--- src/rtl/imem_load_ctrl_pkg.sv ---
// Shared types and constants for the instruction-memory load controller.
// Defines package imem_ctrl_pkg: FSM state enum, BRAM geometry, fault mask, length clamp.
package imem_ctrl_pkg;

    localparam int IMEM_DEPTH  = 1024;
    localparam int IMEM_ADDR_W = 10;
    localparam int IMEM_LEN_W  = 11;

    // Any set bit here means the fetch address lies outside the 4 KiB image.
    localparam logic [31:0] IMEM_FAULT_MASK = 32'hFFFF_F000;

    typedef enum logic [1:0] {
        IDLE    = 2'd0,
        COLLECT = 2'd1,
        WRITE   = 2'd2
    } imem_state_e;

    function automatic logic [IMEM_LEN_W-1:0] clamp_len(input logic [IMEM_LEN_W-1:0] len);
        return (len > IMEM_LEN_W'(IMEM_DEPTH)) ? IMEM_LEN_W'(IMEM_DEPTH) : len;
    endfunction

endpackage

--- src/rtl/imem_load_ctrl_if.sv ---
// Bundle of fetch, loader and BRAM signals around the instruction-memory load controller.
// Handshakes: a transfer happens on a rising edge where both the request/valid and ready are 1.
interface imem_load_ctrl_if;
    import imem_ctrl_pkg::*;

    logic                  fetch_req;
    logic [31:0]           fetch_addr;
    logic                  fetch_ready;
    logic                  fetch_valid;
    logic [31:0]           fetch_instr;
    logic                  fetch_fault;

    logic                  load_start;
    logic [IMEM_LEN_W-1:0] load_len;
    logic                  ld_byte_valid;
    logic                  ld_byte_ready;
    logic [7:0]            ld_byte;
    logic                  busy;
    logic                  load_done;
    logic [31:0]           load_checksum;

    logic                   bram_we;
    logic [IMEM_ADDR_W-1:0] bram_addr;
    logic [31:0]            bram_wdata;
    logic [31:0]            bram_rdata;

    modport slave (
        input  fetch_req, fetch_addr, load_start, load_len, ld_byte_valid, ld_byte, bram_rdata,
        output fetch_ready, fetch_valid, fetch_instr, fetch_fault, ld_byte_ready, busy,
               load_done, load_checksum, bram_we, bram_addr, bram_wdata
    );

    modport master (
        output fetch_req, fetch_addr, load_start, load_len, ld_byte_valid, ld_byte, bram_rdata,
        input  fetch_ready, fetch_valid, fetch_instr, fetch_fault, ld_byte_ready, busy,
               load_done, load_checksum, bram_we, bram_addr, bram_wdata
    );

endinterface

--- src/rtl/imem_load_ctrl_packer.sv ---
// imem_byte_packer: accepts loader bytes and assembles them little-endian into a 32-bit word.
// word_ready_o strobes in the cycle the fourth byte of a word is accepted.
module imem_byte_packer (
    input  logic        clk,
    input  logic        rst,
    input  logic        clear_i,
    input  logic        enable_i,
    input  logic        byte_valid_i,
    input  logic [7:0]  byte_i,
    output logic        byte_ready_o,
    output logic [31:0] word_o,
    output logic        word_ready_o
);

    logic [1:0]  idx_q, idx_d;
    logic [31:0] word_q, word_d;
    logic        accept;

    assign byte_ready_o = enable_i && !rst;
    assign accept       = byte_valid_i && byte_ready_o;

    always_comb begin
        idx_d  = idx_q;
        word_d = word_q;
        if (clear_i) begin
            idx_d = 2'd0;
        end else if (accept) begin
            word_d[{idx_q, 3'b000} +: 8] = byte_i;
            idx_d = idx_q + 2'd1;
        end
    end

    always_ff @(posedge clk) begin
        if (rst) begin
            idx_q  <= 2'd0;
            word_q <= 32'h0;
        end else begin
            idx_q  <= idx_d;
            word_q <= word_d;
        end
    end

    assign word_o       = word_q;
    assign word_ready_o = accept && (idx_q == 2'd3);

endmodule

--- src/rtl/imem_load_ctrl.sv ---
// Shares the instruction BRAM between fetch reads and a byte-stream program loader.
// Optional IMEM_LOAD_CHECKSUM_EN: load_checksum sums every written word (else tied to 0).
module imem_load_ctrl
    import imem_ctrl_pkg::*;
(
    input  logic              clk,
    input  logic              rst,
    imem_load_ctrl_if.slave   bus,
    output imem_state_e       dbg_state_o
);

    imem_state_e           state_q, state_d;
    logic [IMEM_LEN_W-1:0] len_q, len_d, word_cnt_q, word_cnt_d, len_in, word_cnt_inc;
    logic                  load_acc, fetch_acc, last_word, word_ready, load_done_d;
    logic                  fetch_valid_q, fetch_fault_q, load_done_q;
    logic [31:0]           packed_word;

    assign len_in       = clamp_len(bus.load_len);
    assign load_acc     = (state_q == IDLE) && bus.load_start && !rst;
    assign fetch_acc    = bus.fetch_req && bus.fetch_ready;
    assign word_cnt_inc = word_cnt_q + IMEM_LEN_W'(1);
    assign last_word    = (word_cnt_inc == len_q);

    imem_byte_packer u_packer (
        .clk          (clk),
        .rst          (rst),
        .clear_i      (load_acc),
        .enable_i     (state_q == COLLECT),
        .byte_valid_i (bus.ld_byte_valid),
        .byte_i       (bus.ld_byte),
        .byte_ready_o (bus.ld_byte_ready),
        .word_o       (packed_word),
        .word_ready_o (word_ready)
    );

    always_ff @(posedge clk) begin
        if (rst) state_q <= IDLE;
        else     state_q <= state_d;
    end

    always_comb begin
        state_d = state_q;
        case (state_q)
            IDLE:    if (load_acc && (len_in != '0)) state_d = COLLECT;
            COLLECT: if (word_ready) state_d = WRITE;
            WRITE:   state_d = last_word ? IDLE : COLLECT;
            default: state_d = IDLE;
        endcase
    end

    // A load command in the same cycle as a fetch request wins the BRAM port.
    always_comb begin
        bus.fetch_ready = (state_q == IDLE) && !bus.load_start && !rst;
        bus.busy        = (state_q != IDLE);
        bus.bram_we     = (state_q == WRITE);
        bus.bram_wdata  = packed_word;
        bus.bram_addr   = (state_q == IDLE) ? bus.fetch_addr[11:2]
                                            : word_cnt_q[IMEM_ADDR_W-1:0];
    end

    always_comb begin
        len_d       = len_q;
        word_cnt_d  = word_cnt_q;
        load_done_d = (load_acc && (len_in == '0)) || ((state_q == WRITE) && last_word);
        if (load_acc) begin
            len_d      = len_in;
            word_cnt_d = '0;
        end else if (state_q == WRITE) begin
            word_cnt_d = word_cnt_inc;
        end
    end

    always_ff @(posedge clk) begin
        if (rst) begin
            len_q         <= '0;
            word_cnt_q    <= '0;
            fetch_valid_q <= 1'b0;
            fetch_fault_q <= 1'b0;
            load_done_q   <= 1'b0;
        end else begin
            len_q         <= len_d;
            word_cnt_q    <= word_cnt_d;
            fetch_valid_q <= fetch_acc;
            fetch_fault_q <= fetch_acc && ((bus.fetch_addr & IMEM_FAULT_MASK) != 32'h0);
            load_done_q   <= load_done_d;
        end
    end

    // The BRAM output register supplies the data; a faulting fetch reads back as zero.
    assign bus.fetch_valid = fetch_valid_q;
    assign bus.fetch_fault = fetch_fault_q;
    assign bus.fetch_instr = (fetch_valid_q && !fetch_fault_q) ? bus.bram_rdata : 32'h0;
    assign bus.load_done   = load_done_q;
    assign dbg_state_o     = state_q;

`ifdef IMEM_LOAD_CHECKSUM_EN
    logic [31:0] csum_q, csum_d;

    always_comb begin
        csum_d = csum_q;
        if (load_acc)               csum_d = 32'h0;
        else if (state_q == WRITE)  csum_d = csum_q + packed_word;
    end

    always_ff @(posedge clk) begin
        if (rst) csum_q <= 32'h0;
        else     csum_q <= csum_d;
    end

    assign bus.load_checksum = csum_q;
`else
    assign bus.load_checksum = 32'h0;
`endif

endmodule

--- src/flat_wrapper.sv ---
// flat-port wrapper written by rule: the top's interface ports become plain ports
module imem_load_ctrl_flat import imem_ctrl_pkg::*;
  (clk, rst, dbg_state_o, bus_fetch_req, bus_fetch_addr, bus_load_start, bus_load_len, bus_ld_byte_valid, bus_ld_byte, bus_bram_rdata, bus_fetch_ready, bus_fetch_valid, bus_fetch_instr, bus_fetch_fault, bus_ld_byte_ready, bus_busy, bus_load_done, bus_load_checksum, bus_bram_we, bus_bram_addr, bus_bram_wdata);
  imem_load_ctrl_if bus_i ();
  input  logic clk;
  input  logic rst;
  output imem_state_e dbg_state_o;
  input wire logic [$bits(bus_i.fetch_req)-1:0] bus_fetch_req;
  input wire logic [$bits(bus_i.fetch_addr)-1:0] bus_fetch_addr;
  input wire logic [$bits(bus_i.load_start)-1:0] bus_load_start;
  input wire logic [$bits(bus_i.load_len)-1:0] bus_load_len;
  input wire logic [$bits(bus_i.ld_byte_valid)-1:0] bus_ld_byte_valid;
  input wire logic [$bits(bus_i.ld_byte)-1:0] bus_ld_byte;
  input wire logic [$bits(bus_i.bram_rdata)-1:0] bus_bram_rdata;
  output wire logic [$bits(bus_i.fetch_ready)-1:0] bus_fetch_ready;
  output wire logic [$bits(bus_i.fetch_valid)-1:0] bus_fetch_valid;
  output wire logic [$bits(bus_i.fetch_instr)-1:0] bus_fetch_instr;
  output wire logic [$bits(bus_i.fetch_fault)-1:0] bus_fetch_fault;
  output wire logic [$bits(bus_i.ld_byte_ready)-1:0] bus_ld_byte_ready;
  output wire logic [$bits(bus_i.busy)-1:0] bus_busy;
  output wire logic [$bits(bus_i.load_done)-1:0] bus_load_done;
  output wire logic [$bits(bus_i.load_checksum)-1:0] bus_load_checksum;
  output wire logic [$bits(bus_i.bram_we)-1:0] bus_bram_we;
  output wire logic [$bits(bus_i.bram_addr)-1:0] bus_bram_addr;
  output wire logic [$bits(bus_i.bram_wdata)-1:0] bus_bram_wdata;
  assign bus_i.fetch_req = bus_fetch_req;
  assign bus_i.fetch_addr = bus_fetch_addr;
  assign bus_i.load_start = bus_load_start;
  assign bus_i.load_len = bus_load_len;
  assign bus_i.ld_byte_valid = bus_ld_byte_valid;
  assign bus_i.ld_byte = bus_ld_byte;
  assign bus_i.bram_rdata = bus_bram_rdata;
  assign bus_fetch_ready = bus_i.fetch_ready;
  assign bus_fetch_valid = bus_i.fetch_valid;
  assign bus_fetch_instr = bus_i.fetch_instr;
  assign bus_fetch_fault = bus_i.fetch_fault;
  assign bus_ld_byte_ready = bus_i.ld_byte_ready;
  assign bus_busy = bus_i.busy;
  assign bus_load_done = bus_i.load_done;
  assign bus_load_checksum = bus_i.load_checksum;
  assign bus_bram_we = bus_i.bram_we;
  assign bus_bram_addr = bus_i.bram_addr;
  assign bus_bram_wdata = bus_i.bram_wdata;
  imem_load_ctrl u_core (.clk(clk), .rst(rst), .bus(bus_i), .dbg_state_o(dbg_state_o));
endmodule
--- config.mk ---
export PLATFORM = ihp-sg13g2
export DESIGN_NAME = imem_load_ctrl_flat
export DESIGN_NICKNAME = d
export VERILOG_FILES = /design/src/rtl/imem_load_ctrl_pkg.sv /design/src/rtl/imem_load_ctrl_if.sv /design/src/rtl/imem_load_ctrl_packer.sv /design/src/rtl/imem_load_ctrl.sv /design/src/flat_wrapper.sv
export SDC_FILE = /design/constraint.sdc
export NUM_CORES = 1
export LEC_CHECK = 0
export ABC_CLOCK_PERIOD_IN_PS = 1400
export BUFFER_PORTS_ARGS = -buffer_cell sg13g2_buf_2
export CORE_MARGIN = 20
export CORE_UTILIZATION = 44
export CTS_BUF_LIST = sg13g2_buf_4 sg13g2_buf_8
export DETAILED_ROUTE_END_ITERATION = 8
export PLACE_DENSITY = 0.8
export SYNTH_ARGS = -nofsm -noshare
export SYNTH_HDL_FRONTEND = slang
export SYNTH_SLANG_ARGS = --single-unit
--- constraint.sdc ---
create_clock -name clk -period 1.4 [get_ports clk]
set_clock_uncertainty 0.15 [all_clocks]
set_input_delay 0.28 -clock clk [delete_from_list [all_inputs] [get_ports clk]]
set_output_delay 0.28 -clock clk [all_outputs]
set_load 0.005 [all_outputs]
* Word level (Yosys, flattened, before mapping)
Index checks and enable logic that the tools add are counted.
** Word-level totals
- Bits in registers :: 61
- Input port bits :: 88
- Output and inout port bits :: 115
- Word-level logic and storage cells :: 54
** Operators by class
- $add $sub $neg :: 3
- $lt $le $gt $ge :: 1
- Equal/unequal tests :: 6
- Shift-type cells :: 2
- Multiplexer cells :: 8
- Bitwise operators :: 1
- Reductions and logical operators :: 25
** Operators with widths (number)
- $bwmux 32 :: 1
- $mux 32 :: 1
- $reduce_bool 32->1 :: 1
- $shift 8x7->32 const A :: 1
- $shiftx 8x7->32 :: 1
- $logic_and 1x1->1 :: 13
- $add 11x1->11 const B :: 1
- $eq 11x11->1 :: 1
- $gt 11x11->1 const B :: 1
- $logic_not 11->1 :: 1
- $mux 11 :: 1
- $reduce_bool 11->1 :: 1
- $mux 10 :: 1
- $neg 5->7 :: 1
- $pmux 2 s3 :: 1
- $eq 2x2->1 const B :: 2
- $mux 2 :: 2
- $ne 2x1->1 const B :: 2
- $reduce_and 2->1 :: 2
- $logic_not 1->1 :: 3
- $add 2x1->2 const B :: 1
- $eq 2x1->1 const B :: 1
- $logic_not 2->1 :: 1
- $reduce_bool 2->1 :: 1
- 4 further kinds :: 4

* Logic depth before layout (Yosys ltp)
Gate-level depths: netlist of run 1.
- Depth after elaboration :: 6
- Gate-level depth with buffers :: 8
- Gate-level depth less buffers :: 6

* Hierarchy
From an unflattened synthesis of run 1, not the netlist that was laid out.
** Unflattened totals
- Cells, all modules :: 393
- Area, all modules :: 6426.2 µm²
** Modules (own cells, without submodules)
- imem_load_ctrl :: times used 1, cells each 268, area each 3608.4 µm², sequential area each 1322.7 µm²
- imem_byte_packer :: times used 1, cells each 125, area each 2817.8 µm², sequential area each 1665.6 µm²

* Worst setup path after synthesis of run 1
OpenSTA, ideal clock, no wires.
- Path type :: reg-to-reg
- From :: register u_core.word_cnt_q[5]
- To :: register u_core.state_q[0], in the netlist u_core.dbg_state_o[0]
- Library setup time :: 0.122 ns
- Arrival time :: 1.171 ns
- Required time :: 1.128 ns
- Setup slack :: -0.043 ns
- Stages on the path, launching flop included :: 7
- Buffers on the path :: 0
- Period minus slack after synthesis :: 1.443 ns
- Path through :: dfrbpq_1 > nand4_1 > nor3_2 > xor2_1 > a221oi_1 > and4_1 > o21ai_1
** Between the ends
- Word-level cells in the longest chain between the ends :: 4
** RTL lines
- start, declared :: line imem_load_ctrl.sv:13 : logic [IMEM_LEN_W-1:0] len_q, len_d, word_cnt_q, word_cnt_d, len_in, word_cnt_inc;
- start signal, assigned :: line imem_load_ctrl.sv:82 : word_cnt_q <= word_cnt_d;
- $add 11x1->11 :: line imem_load_ctrl.sv:21 : assign word_cnt_inc = word_cnt_q + IMEM_LEN_W'(1);
- $eq 11x11->1 :: line imem_load_ctrl.sv:22 : assign last_word = (word_cnt_inc == len_q);
- $mux 1 :: line imem_load_ctrl.sv:46 : WRITE: state_d = last_word ? IDLE : COLLECT;
- $pmux 2 s3 :: line imem_load_ctrl.sv:43 : case (state_q)
- end signal, assigned :: line imem_load_ctrl.sv:38 : else state_q <= state_d;
- end, declared :: line imem_load_ctrl.sv:12 : imem_state_e state_q, state_d;
No other way between the ends.
A chain may end at the register's enable or synchronous reset.

* Worst setup path after layout of run 1
- From :: register u_core.state_q[0], in the netlist u_core.dbg_state_o[0]
- To :: output port bus_bram_addr[4]
** Between the ends
- Word-level cells in the longest chain between the ends :: 2
** RTL lines
- $logic_not 2->1 :: line imem_load_ctrl.sv:57 : bus.bram_addr = (state_q == IDLE) ? bus.fetch_addr[11:2]
- $mux 10 :: line imem_load_ctrl.sv:57
- end, declared :: line flat_wrapper.sv:24 : output wire logic [$bits(bus_i.bram_addr)-1:0] bus_bram_addr;
No other way between the ends.

==> flow_results.org, run 1 <==
** Synth
- Post-synthesis cell count :: 408
- Post-synth design cell area :: 6274 um^2
- Number of flip-flops and latches in the synthesized netlist :: 61
- In this run, distinct cell masters in the synthesized netlist total 34.
- Share of the synthesized area in compound gates (AO/OA/AOI/OAI) :: 9.363%
- Of the post-synthesis cell area, the part taken by muxes is 4.367%.
- Averaged over all synthesized cells, the footprint is 15.38 um^2.
- The synthesized netlist devotes 25.13% of its cell area to simple gates.
- By area, the combinational part of the netlist is dominated by simple AND/OR/NAND/NOR gates.
- The most used flip-flop cell after synthesis is sg13g2_dfrbpq_1.
- Synthesis warning total :: 1
- Xor/xnor share of the synthesized area :: 4.627%
- Sequential cell area fraction in the yosys report :: 47.63%

** Floorplan
- The die is 159.4 um wide.
- Core Area :: 13500 um^2
- IO Count :: 203
- Die Y :: 159.4 um
- The die covers 25410 um^2.
- Starting Density :: 46.48%
- The flow inserted 0 tap cells.
- Standard-cell rows :: 30

** Critical path
- Worst Setup End Kind :: output pin
- Arr. time, crit path :: 1060 ps
- Crit-path cells :: nor2_2, buf_8, mux2_2, buf_2
- Start-to-end type of the worst setup path :: register to output pin
- Family with the most delay on the worst path :: buffers and inverters
- Startpoint Class :: register
- Delay of the slowest critical-path stage :: 190 ps
- Buffers and inverters on the worst path :: 2
- For this design, the slowest cell found on the critical path is sg13g2_dfrbpq_2.
- Worst endpoint required time :: 970 ps
- In this run the worst path has a maximum fanout of 8.

** Placement
- At the end of routability-driven placement, the weighted congestion stood at 0.6707.
- Number of buffer cells added on primary ports :: 168
- Half-perimeter wire length after placement :: 14860 um
- In this run the cell area measured after placement is 8502 um^2.

** Layout
- Of the cells placed in the final design, the portion with a size suffix greater than 1 is 32.87%.
- Core Util, Final :: 70.67%
- Seq. cell area :: 3001 um^2
- Total area of multi-input combinational cells :: 2772 um^2
- Layout area overhead :: 52.05%
- ANT cells :: 0
- Leaving out fill and tap cells, the most frequent cells in the layout are sg13g2_buf_2, sg13g2_tiehi, sg13g2_nand2_1.
- In the final design database the tool counted 811 nets.
- Counting the fill cells in the layout gives 622.
- With fillers left out, the area of the finished cells amounts to 9540 um^2.
- The library cell used most frequently in the layout, excluding fill and tap cells, is sg13g2_buf_2.

** CTS
- CTS tree :: built
- Clock tree sinks :: 61
- The number of clock buffers added by TritonCTS is 17.
- The clock reaches the later pin of the worst-skew pair after 330 ps.
- The clock passes through at most 2 buffers.
- Clock-pin slew on the worst setup and hold paths :: 30 ps
- Root Buffer :: sg13g2_buf_4
- CTS built an H-tree with a depth of 4.

** Detailed routing
- The routed design has 18170 um of wire.
- For this run, design rule violations remaining after detail routing come to 0.
- Antenna viol nets, final :: 0
- Number of vias in the routed layout :: 3671
- Via density per instance :: 5.070
- After detailed routing, the average wire length per cell comes to 25.09 um.
- Initial DRC count :: 240
- Before antenna repair, the detailed router went through 4 iterations.

** GRT
- Global route total overflow :: 0
- The number of antenna violations at the first check in global routing came to 0.
- The first global-routing pass estimated 26790 um of wire.
- Vias in the first global route :: 3664
- Entering global routing, the biggest net connects 17 pins.
- Overall routing resource usage :: 9.422%

** Timing
- The number of hold-slack violations in the final timing report is 0.
- The worst path in the final design needs a cycle of 1489 ps, including I/O delays and setup.
- Count of pins over their slew limit :: 0
- Final setup slack of the worst path :: -88.89 ps
- Pins over their fanout limit :: 1
- Setup violation total in the final timing report :: 42
- For the pin with the worst max-slew slack, the measured transition is 289.2 ps.
- Timing would allow up to 0.6716 GHz.
- The worst pin sits at a relative slew slack of 88.47%.
- For the final routed database, the setup TNS stands at -1169 ps.
- Setup repair after global routing missed its margin :: yes
- Worst hold-check slack :: 14.46 ps
- Final clock period utilization by the worst path :: 106.3%

** Power
- Of the total power, the share spent switching nets is 16.38%.
- Combinational logic is responsible for 9.0% of the overall power.
- IR analysis of the VDD net gives a maximum drop of 6.839 mV.
- The analysis attributes to net switching a power of 0.6762 mW.
- Fraction of power consumed by sequential logic :: 58.1%
- In this run, the clock network consumes 32.9% of the power.
- Ratio of total power to cell area :: 432.8 nW/um^2
- Internal power :: 3.453 mW
- Leakage component of the power :: 320.4 nW

** Run status
- The final reports fail on max-fanout violations, negative setup slack.
- The run finished, with violations left.

** Hold path
- Classification of the worst-slack hold path :: primary input to register

** Run
- The tool flagged a number of max-cap violations equal to 0.
[area by class of cell]
class / count / area share (%)
clock inverters: 3 / 0.1712
flip-flops and latches: 61 / 31.46
multi-input cells: 277 / 29.06
clock buffers: 17 / 4.108
tie cells: 93 / 7.075
repair buffers: 255 / 27.04
inverters: 18 / 1.084
[tightest hold or removal path: cells and delay by family]
kind / cells / cell delay [ps]
AND/OR/NAND/NOR: 1 / 40
AO/OA/AOI/OAI: 1 / 50
buffers and inverters: 1 / 80
[what timing repair did]
| action | in CTS | in global routing |
|---|---|---|
| hold endpoints to repair | 19 | 0 |
| resized for setup | 34 | 14 |
| setup buffers | 9 | 7 |
| endpoints found under the setup margin | 45 | 57 |
| hold buffers | 17 | 0 |
| pin swaps | 40 | 10 |
[synthesized netlist by cell type, drive strengths merged, types with 4 or more instances]
library cell	instances	share of area [%]
nor2b	16	2.3
nand4	8	1.4
a22oi	12	2.1
nor2	22	2.6
o21ai	11	1.6
nand2	60	6.9
mux2	15	4.4
xor2	8	1.9
xnor2	12	2.8
nand3	12	1.7
inv	18	1.6
nand2b	5	0.72
and2	37	5.4
dfrbpq	61	48
nor4	11	2.1
buf	50	7.1
a21oi	32	4.6
nor3	4	0.69
[worst paths after layout]
kind,slack [ps],endpoint,startpoint,cells after the start
max,-90,bus_bram_addr[4],u_core.dbg_state_o[0],4
min,10,u_core.u_packer.word_o[13],bus_ld_byte[5],3
max reg2reg,-50,u_core.bus.load_done,u_core.word_cnt_q[0],6
min reg2reg,150,u_core.u_packer.word_o[1],u_core.u_packer.word_o[1],2
[routing by layer]
metal | GRT usage [%] | part of all wire (%) | routed length (um) | vias up
Metal1 | - | - | - | 1917
Metal2 | 23.78 | 51 | 9254 | 1639
Metal3 | 14.82 | 46 | 8336 | 113
Metal4 | 0.1424 | 3.1 | 564 | 2
Metal5 | 0 | 0.072 | 13 | -
[cells by family (layout without fill, tap and decap cells)]
| family | after synthesis | in the layout |
|---|---|---|
| flops | 61 | 61 |
| other cells | 2 | 93 |
| xor+xnor | 20 | 20 |
| mux | 15 | 15 |
| buf+inv | 68 | 293 |
| compound gates | 60 | 60 |
| simple gates | 182 | 182 |
[power groups by stage]
stage	combinational, mW	sequential [mW]	clock [mW]
4_1_cts	0.353	2.40	1.39
2_1_floorplan	0.138	2.42	0
5_1_grt	0.405	2.40	1.48
3_3_place_gp	0.282	2.42	0
3_5_place_dp	0.291	2.42	0
6_report	0.373	2.40	1.36
[registers in the layout, indices dropped and copies added (netlist names)]
register / flops
u_core.u_packer.word_o: 32
u_core.len_q: 11
u_core.word_cnt_q: 11
u_core.dbg_state_o: 2
u_core.u_packer.idx_q: 2
u_core.bus.fetch_fault: 1
u_core.bus.fetch_valid: 1
u_core.bus.load_done: 1
[through the flow]
stage               cells  setup slack (ps)  power, mW
global placement      673            -1.436      2.702
detailed placement    673            -67.07      2.713
floorplan             499            -14.95      2.556
global route          724            -166.3      4.280
finish                724            -88.89      4.129
CTS                   719            -91.65      4.139
Note: power is estimated with default switching activity, not from simulation.
==> run 2: changes to the inputs <==
Settings changed: HOLD_SLACK_MARGIN set to 0.06, PLACE_DENSITY 0.8 to 0.81.
==> run 2 against run 1 <==
Against the previous run:
- the run still ends with max-fanout violations, negative setup slack unresolved
- flip-flop and latch count did not move
- non-clock buffer count increased by 21
- utilization rose by 1.9 points
- power up 0.77%
- global-route usage hardly changed
- first-iteration DRC count increased by 12%
- final cell count rose by 2.9%
- clock power is essentially flat
==> flow_results.org, run 2 (synthesized netlist as in run 1, its figures left out) <==
** Critical path
- Worst endpoint required time :: 1440 ps
- The critical path is of the register to register type.
- Worst Setup End Kind :: register
- Worst R2R Path Depth :: 8
- Slack of the worst reg-to-reg path :: -90 ps
- Along the worst path, the maximum fanout reaches 4.
- Startpoint Class :: register
- Arr. time, crit path :: 1540 ps

** Hold path
- The worst hold path belongs to the class primary input to register.
- The worst hold path was traced through 4 stages.

** CTS
- Clock tree sinks :: 61
- Counting the buffers created by CTS gives 17.
- Clock-pin slew on the worst setup and hold paths :: 30 ps
- TritonCTS built the clock tree.
- Maximum level of the CTS H-tree :: 4
- In this run the clock root is driven by a sg13g2_buf_4.
- CTS max path bufs :: 2
- The later pin in the worst-skew pair is clocked with a latency of 330 ps.

** GRT
- The number of antenna violations at the first check in global routing is 0.
- Pin count of the biggest net entering global routing :: 17
- The first global-routing pass estimated 26760 um of wire.
- Vias in the first global route :: 3682
- Global route total overflow :: 0
- Across every metal layer, demand over resource in global routing totals 9.388%.

** Detailed routing
- Remaining routing DRC violations :: 0
- Number of vias in the routed layout :: 3782
- Via density per instance :: 5.077
- Wires add up to 18550 um.
- Antenna viol nets, final :: 0
- After detailed routing, the average wire length per cell comes to 24.90 um.
- The first routing iteration left 269 violations.
- The first detailed-routing pass took 4 iterations.

** Layout
- Cell Count, Final, Fillers Out :: 745
- ANT cells :: 0
- After routing the design area is 9796 um^2.
- The net count of the finished layout is 832.
- Max FFs per register :: 32
- The area growth from synthesis to layout is 56.13%.
- Most common library cell in the layout ignoring fill and taps :: sg13g2_buf_2
- The library cells used most frequently in the layout, excluding fill and tap cells, are sg13g2_buf_2, sg13g2_tiehi, sg13g2_nand2_1.
- Fraction of final layout cells with drive strength greater than 1 :: 32.08%

** Power
- Of the total power, registers draw 57.7%.
- Switching share of power :: 16.57%
- Across the VDD grid, the largest voltage drop is 5.253 mV.
- Switching pwr :: 0.6895 mW
- For this design the static power due to leakage is 314.6 nW.
- Ratio of total power to cell area :: 424.8 nW/um^2
- The internal power of the cells totals 3.471 mW.
- Clk network pwr share :: 32.7%
- Portion of total power attributed to combinational logic :: 9.6%

** Timing
- The number of slew-limit violations in the final report is 0.
- The number of hold-slack violations in the final timing report is 0.
- Slew HR :: 89.70%
- For the final routed database, the setup TNS stands at -899.3 ps.
- Setup repair after global routing could not meet its margin everywhere.
- Actual transition at the worst max-transition pin :: 258.3 ps
- Dividing the final minimum period by the clock period gives 106.7%.
- Worst hold-check slack :: 70.50 ps
- Setup violations remaining at the end of the flow were counted as 24.
- In the post-route analysis, the smallest setup slack over all paths is -93.57 ps.
- Time the final worst path needs with I/O delays and setup :: 1494 ps
- The number of max-fanout violations in the final report was 1.
- For this run, the top clock speed supported by timing is 0.6695 GHz.

** Floorplan
- The die is 159.4 um tall.
- Standard-cell rows :: 30
- In this run the count of I/O pins placed on the die edge is 203.
- Well-Tap Cells :: 0
- The floorplan step defined a core boundary enclosing 13500 um^2.
- Floorplan die area :: 25410 um^2
- The initial utilization of the core area, before any placement, comes to 46.48%.
- Measured along the x axis, the die boundary spans 159.4 um.

** Placement
- Placed Area :: 8578 um^2
- Number of buffer cells added on primary ports :: 168
- Timing analysis after detailed placement gives a worst setup slack of -15.69 ps.
- Routability congestion estimate :: 0.6853
- After legalization and detailed placement, the total HPWL measured 14410 um.
- Placed Cells incl. Taps :: 680

** Run status
- The final reports fail on max-fanout violations, negative setup slack.
- The flow ran to the end, but the final reports show violations.

** Run
- Max-cap violations in this run came to 0.
[run 2: changes by cell type in the layout (fill, tap and decap cells not counted), sizes merged]
cell	change
dlygate4sd3	+3
dlygate4sd2	+1
buf	+17
[run 2: worst paths after layout]
kind,end,start
setup / recovery,u_core.bus.load_done,u_core.word_cnt_q[0]
hold / removal,u_core.u_packer.idx_q[0],bus_ld_byte_valid
setup reg to reg,u_core.bus.load_done,u_core.word_cnt_q[0]
hold reg to reg,u_core.u_packer.word_o[0],u_core.u_packer.word_o[0]
[run 2: worst max-delay path, stage by stage (launching register included)]
cell             delay (ps)
sg13g2_dfrbpq_1         220
sg13g2_nand4_1          120
sg13g2_buf_2            110
sg13g2_buf_2             90
sg13g2_nor4_2           140
sg13g2_nor2_1            80
sg13g2_a221oi_1         150
sg13g2_nand4_1          170
sg13g2_o21ai_1          130
[run 2: routing by layer]
layer   GRT usage, %  vias to the layer above  wire length (um)
Metal1             -                     1962                 -
Metal2         23.30                     1694              9313
Metal3         15.00                      122              8334
Metal4        0.2314                        4               879
Metal5             0                        -                26
[run 2: layout make-up]
type	count	area, um^2
Sequential cell	61	2996
Clock inverter	3	16.33
Clock buffer	17	391.9
Inverter	18	103.4
Tie cell	93	675.0
Fill cell	586	3703
Multi-Input combinational cell	277	2774
Timing Repair Buffer	276	2840
[run 2: repair_timing]
action,CTS,global route
setup buffers,11,15
hold endpoints to repair,38,0
setup endpoints to repair,43,52
hold buffers,21,0
gates cloned,0,0
pin swaps,25,13
resized for setup,28,16
[run 2: metrics by stage]
stage / utilization, % / power, mW
after global routing: 72.57 / 4.284
after detailed placement: 63.55 / 2.713
final: 72.57 / 4.161
after floorplan: - / 2.556
after global placement: 63.55 / 2.705
after CTS: 71.30 / 4.151
[run 2: power by group through the flow]
stage               sequential [mW]  combinational, mW  clock [mW]
floorplan                      2.42              0.138           0
global placement               2.42              0.284           0
detailed placement             2.42              0.292           0
CTS                            2.40              0.364        1.39
global route                   2.40              0.431        1.45
finish                         2.40              0.399        1.36
==> run 3: changes to the inputs <==
--- a/constraint.sdc
+++ b/constraint.sdc
@@ -4,2 +4,2 @@
 set_output_delay 0.28 -clock clk [all_outputs]
-set_load 0.005 [all_outputs]
+set_load 0.1 [all_outputs]
==> run 3 against run 2 <==
Against the previous run:
- the flow still finishes with violations (max-fanout violations, negative setup slack)
- highest routed layer unchanged
- die area did not move
- combinational power rose by 140%
- sequential share of layout area fell by 4.9 points
==> flow_results.org, run 3 (synthesized netlist as in run 1, its figures left out) <==
** Run status
- Outcome :: finished, violations left
- Violations in the final reports :: max-fanout violations, negative setup slack

** Floorplan
- The die is 159.4 um tall.
- Width of the die :: 159.4 um
- The floorplan step defined a core boundary enclosing 13500 um^2.
- Floorplan die area :: 25410 um^2
- The initial utilization of the core area, before any placement, comes to 46.48%.
- IO Count :: 203
- The floorplan has 30 rows.
- Well-Tap Cells :: 0

** Layout
- ANT cells :: 0
- The register with the most flip-flops in the layout has 32 of them.
- Nets :: 835
- In the layout the commonest cells are sg13g2_buf_2, sg13g2_tiehi, sg13g2_buf_1.
- The finished layout holds 760 standard cells, fillers aside.
- The library cell used most frequently in the layout, excluding fill and tap cells, is sg13g2_buf_2.
- Layout area overhead :: 86.70%
- The filler cells instantiated in the layout total 359.
- In the final layout, the share of cells above drive strength 1 is 39.87%.

** Hold path
- The worst hold path terminates at u_core.bus.fetch_fault.
- The worst hold path belongs to the class primary input to register.
- Counting instances, the worst hold path has a depth of 4.
- The worst hold path begins at bus_fetch_addr[21].

** Timing
- Number of failing hold endpoints at the final stage :: 0
- The number of max-fanout violations in the final report came to 1.
- Setup repair after global routing could not meet its margin everywhere.
- The number of slew-limit violations in the final report was 0.
- Adding up every negative setup slack in the final design gives -6577 ps.
- Final setup slack of the worst path :: -190.9 ps
- In this run the tightest slew margin relative to its limit is 89.52%.
- Timing-limited maximum frequency :: 0.6286 GHz
- For the pin with the worst max-slew slack, the measured transition is 262.7 ps.
- Setup violations remaining at the end of the flow were counted as 73.
- The final critical path takes up 113.6% of the cycle.
- Time the final worst path needs with I/O delays and setup :: 1591 ps

** Detailed routing
- Antenna viol nets, final :: 0
- The first detailed-routing pass ran for 5 iterations.
- In the routed layout, each cell is associated on average with a via count of 5.807.
- Remaining routing DRC violations :: 0
- For this block, the routed nets add up to 25070 um of wire.
- The final route contains 4413 vias.
- Dividing the detail-routed wire length by the instance count gives 32.99 um.
- Initial DRC count :: 407

** CTS
- Clock latency of the later-clocked register in the worst-skew pair :: 340 ps
- Maximum level of the CTS H-tree :: 4
- Root Buffer :: sg13g2_buf_4
- The number of clock buffers added by TritonCTS is 17.
- Clock-pin slew on the worst setup and hold paths :: 40 ps
- Clock tree sinks :: 61
- CTS max path bufs :: 2
- TritonCTS built the clock tree.

** Critical path
- At the worst endpoint, the required time is 1450 ps.
- The critical path in this run is classified as register to register.
- Slack of the worst reg-to-reg path :: -190 ps
- Worst R2R Path Depth :: 8
- The most critical setup path has its startpoint at u_core.word_cnt_q[5].
- Arr. time, crit path :: 1650 ps
- Critical path fanouts, max :: 4
- In this run the critical register-to-register path is launched from u_core.word_cnt_q[5].
- Reg-to-Reg End :: u_core.dbg_state_o[0]
- The worst setup path is launched from a register.
- Worst Setup End Kind :: register

** Placement
- Routability congestion estimate :: 0.6907
- The wire-length estimate of the detail-placed layout is 15910 um.
- During placement, the flow inserted port buffers numbering 168.
- In this run, placement finished with an instance count of 673.
- Prior to clock tree synthesis, the placed netlist has a worst setup slack of -53.95 ps.

** GRT
- Metal2 track demand over resource :: 28.07%
- In this run the most used layer during global routing was Metal2.
- First-pass GRT wire length :: 30250 um
- For this run, global-route usage on Metal4 was measured as 0.1958%.
- Vias in the first global route :: 3782
- For this run, the total global-route usage over all layers was measured as 10.76%.
- Entering global routing, the biggest net connects 17 pins.
- For this run, global-route usage on Metal3 was measured as 16.22%.
- The total overflow left after global routing is 0.
- The number of antenna violations at the first check in global routing is 0.

** Run
- Reported max-cap violation count :: 0

** Power
- Leakage component of the power :: 277.4 nW
- Worst IR Drop VDD :: 14.87 mV
- In this run the power density over the cells is 414.2 nW/um^2.
[run 3: changes by cell type in the layout (fill, tap and decap cells not counted), sizes merged]
| cell | change |
|---|---|
| dlygate4sd2 | -1 |
| buf | +3 |
| inv | +12 |
| dlygate4sd3 | +1 |
[run 3: worst max-delay path by stage]
stage                     depth (start not counted)                   endpoint  slack, ps
after floorplan                                   3           bus_bram_addr[6]       -410
after detailed placement                          8  u_core.u_packer.word_o[8]        -50
after CTS                                         4           bus_bram_addr[1]       -140
after global routing                              7       u_core.bus.load_done       -270
after global placement                            7       u_core.bus.load_done         10
final                                             8      u_core.dbg_state_o[0]       -190
[run 3: stage by stage]
stage	hold slack, ps	util [%]	power, mW	cell area, um^2
4_1_cts	68.08	83.25	4.727	11240
2_1_floorplan	142.4	-	2.918	7038
5_1_grt	79.35	86.77	4.957	11710
3_5_place_dp	141.1	75.22	3.245	10150
3_3_place_gp	136.0	75.22	3.231	10150
6_report	85.95	86.77	4.852	11710
[run 3: worst max-delay path: stages, from the launching register on]
cell and delay, ps:
sg13g2_dfrbpq_2 200, sg13g2_nand4_1 190, sg13g2_buf_2 150, sg13g2_nor4_2 160, sg13g2_nor2_1 70, sg13g2_a221oi_1 160, sg13g2_buf_1 130, sg13g2_and4_1 150
sg13g2_o21ai_1 100
[run 3: layer usage]
metal	part of all wire [%]	wire length [um]	vias to the layer above
Metal5	0.28	70	-
Metal4	10	2515	19
Metal3	41	10380	340
Metal2	48	12110	2077
Metal1	-	-	1977
[run 3: cell type report]
class                           instances  area (um^2)  area share (%)
Clock buffer                           17        391.9           3.346
Multi-Input combinational cell        277         2918           24.91
Sequential cell                        61         3008           25.68
Inverter                               18        110.7          0.9449
Clock inverter                         15        81.65          0.6970
Timing Repair Buffer                  279         4529           38.66
Tie cell                               93        675.0           5.762
[run 3: where the power goes]
| group | switching [mW] | internal, mW |
|---|---|---|
| Clock | 0.597 | 0.893 |
| Sequential | 0.0146 | 2.39 |
| Combinational | 0.585 | 0.375 |
| Total | 1.20 | 3.65 |
[run 3: timing repair]
item | 4_1_cts | 5_1_grt
setup endpoints to repair | 48 | 75
pin swaps | 34 | 26
setup buffers | 15 | 22
hold buffers | 21 | 0
gates resized for setup | 37 | 46
hold endpoints to repair | 37 | 0
gates cloned | 0 | 0
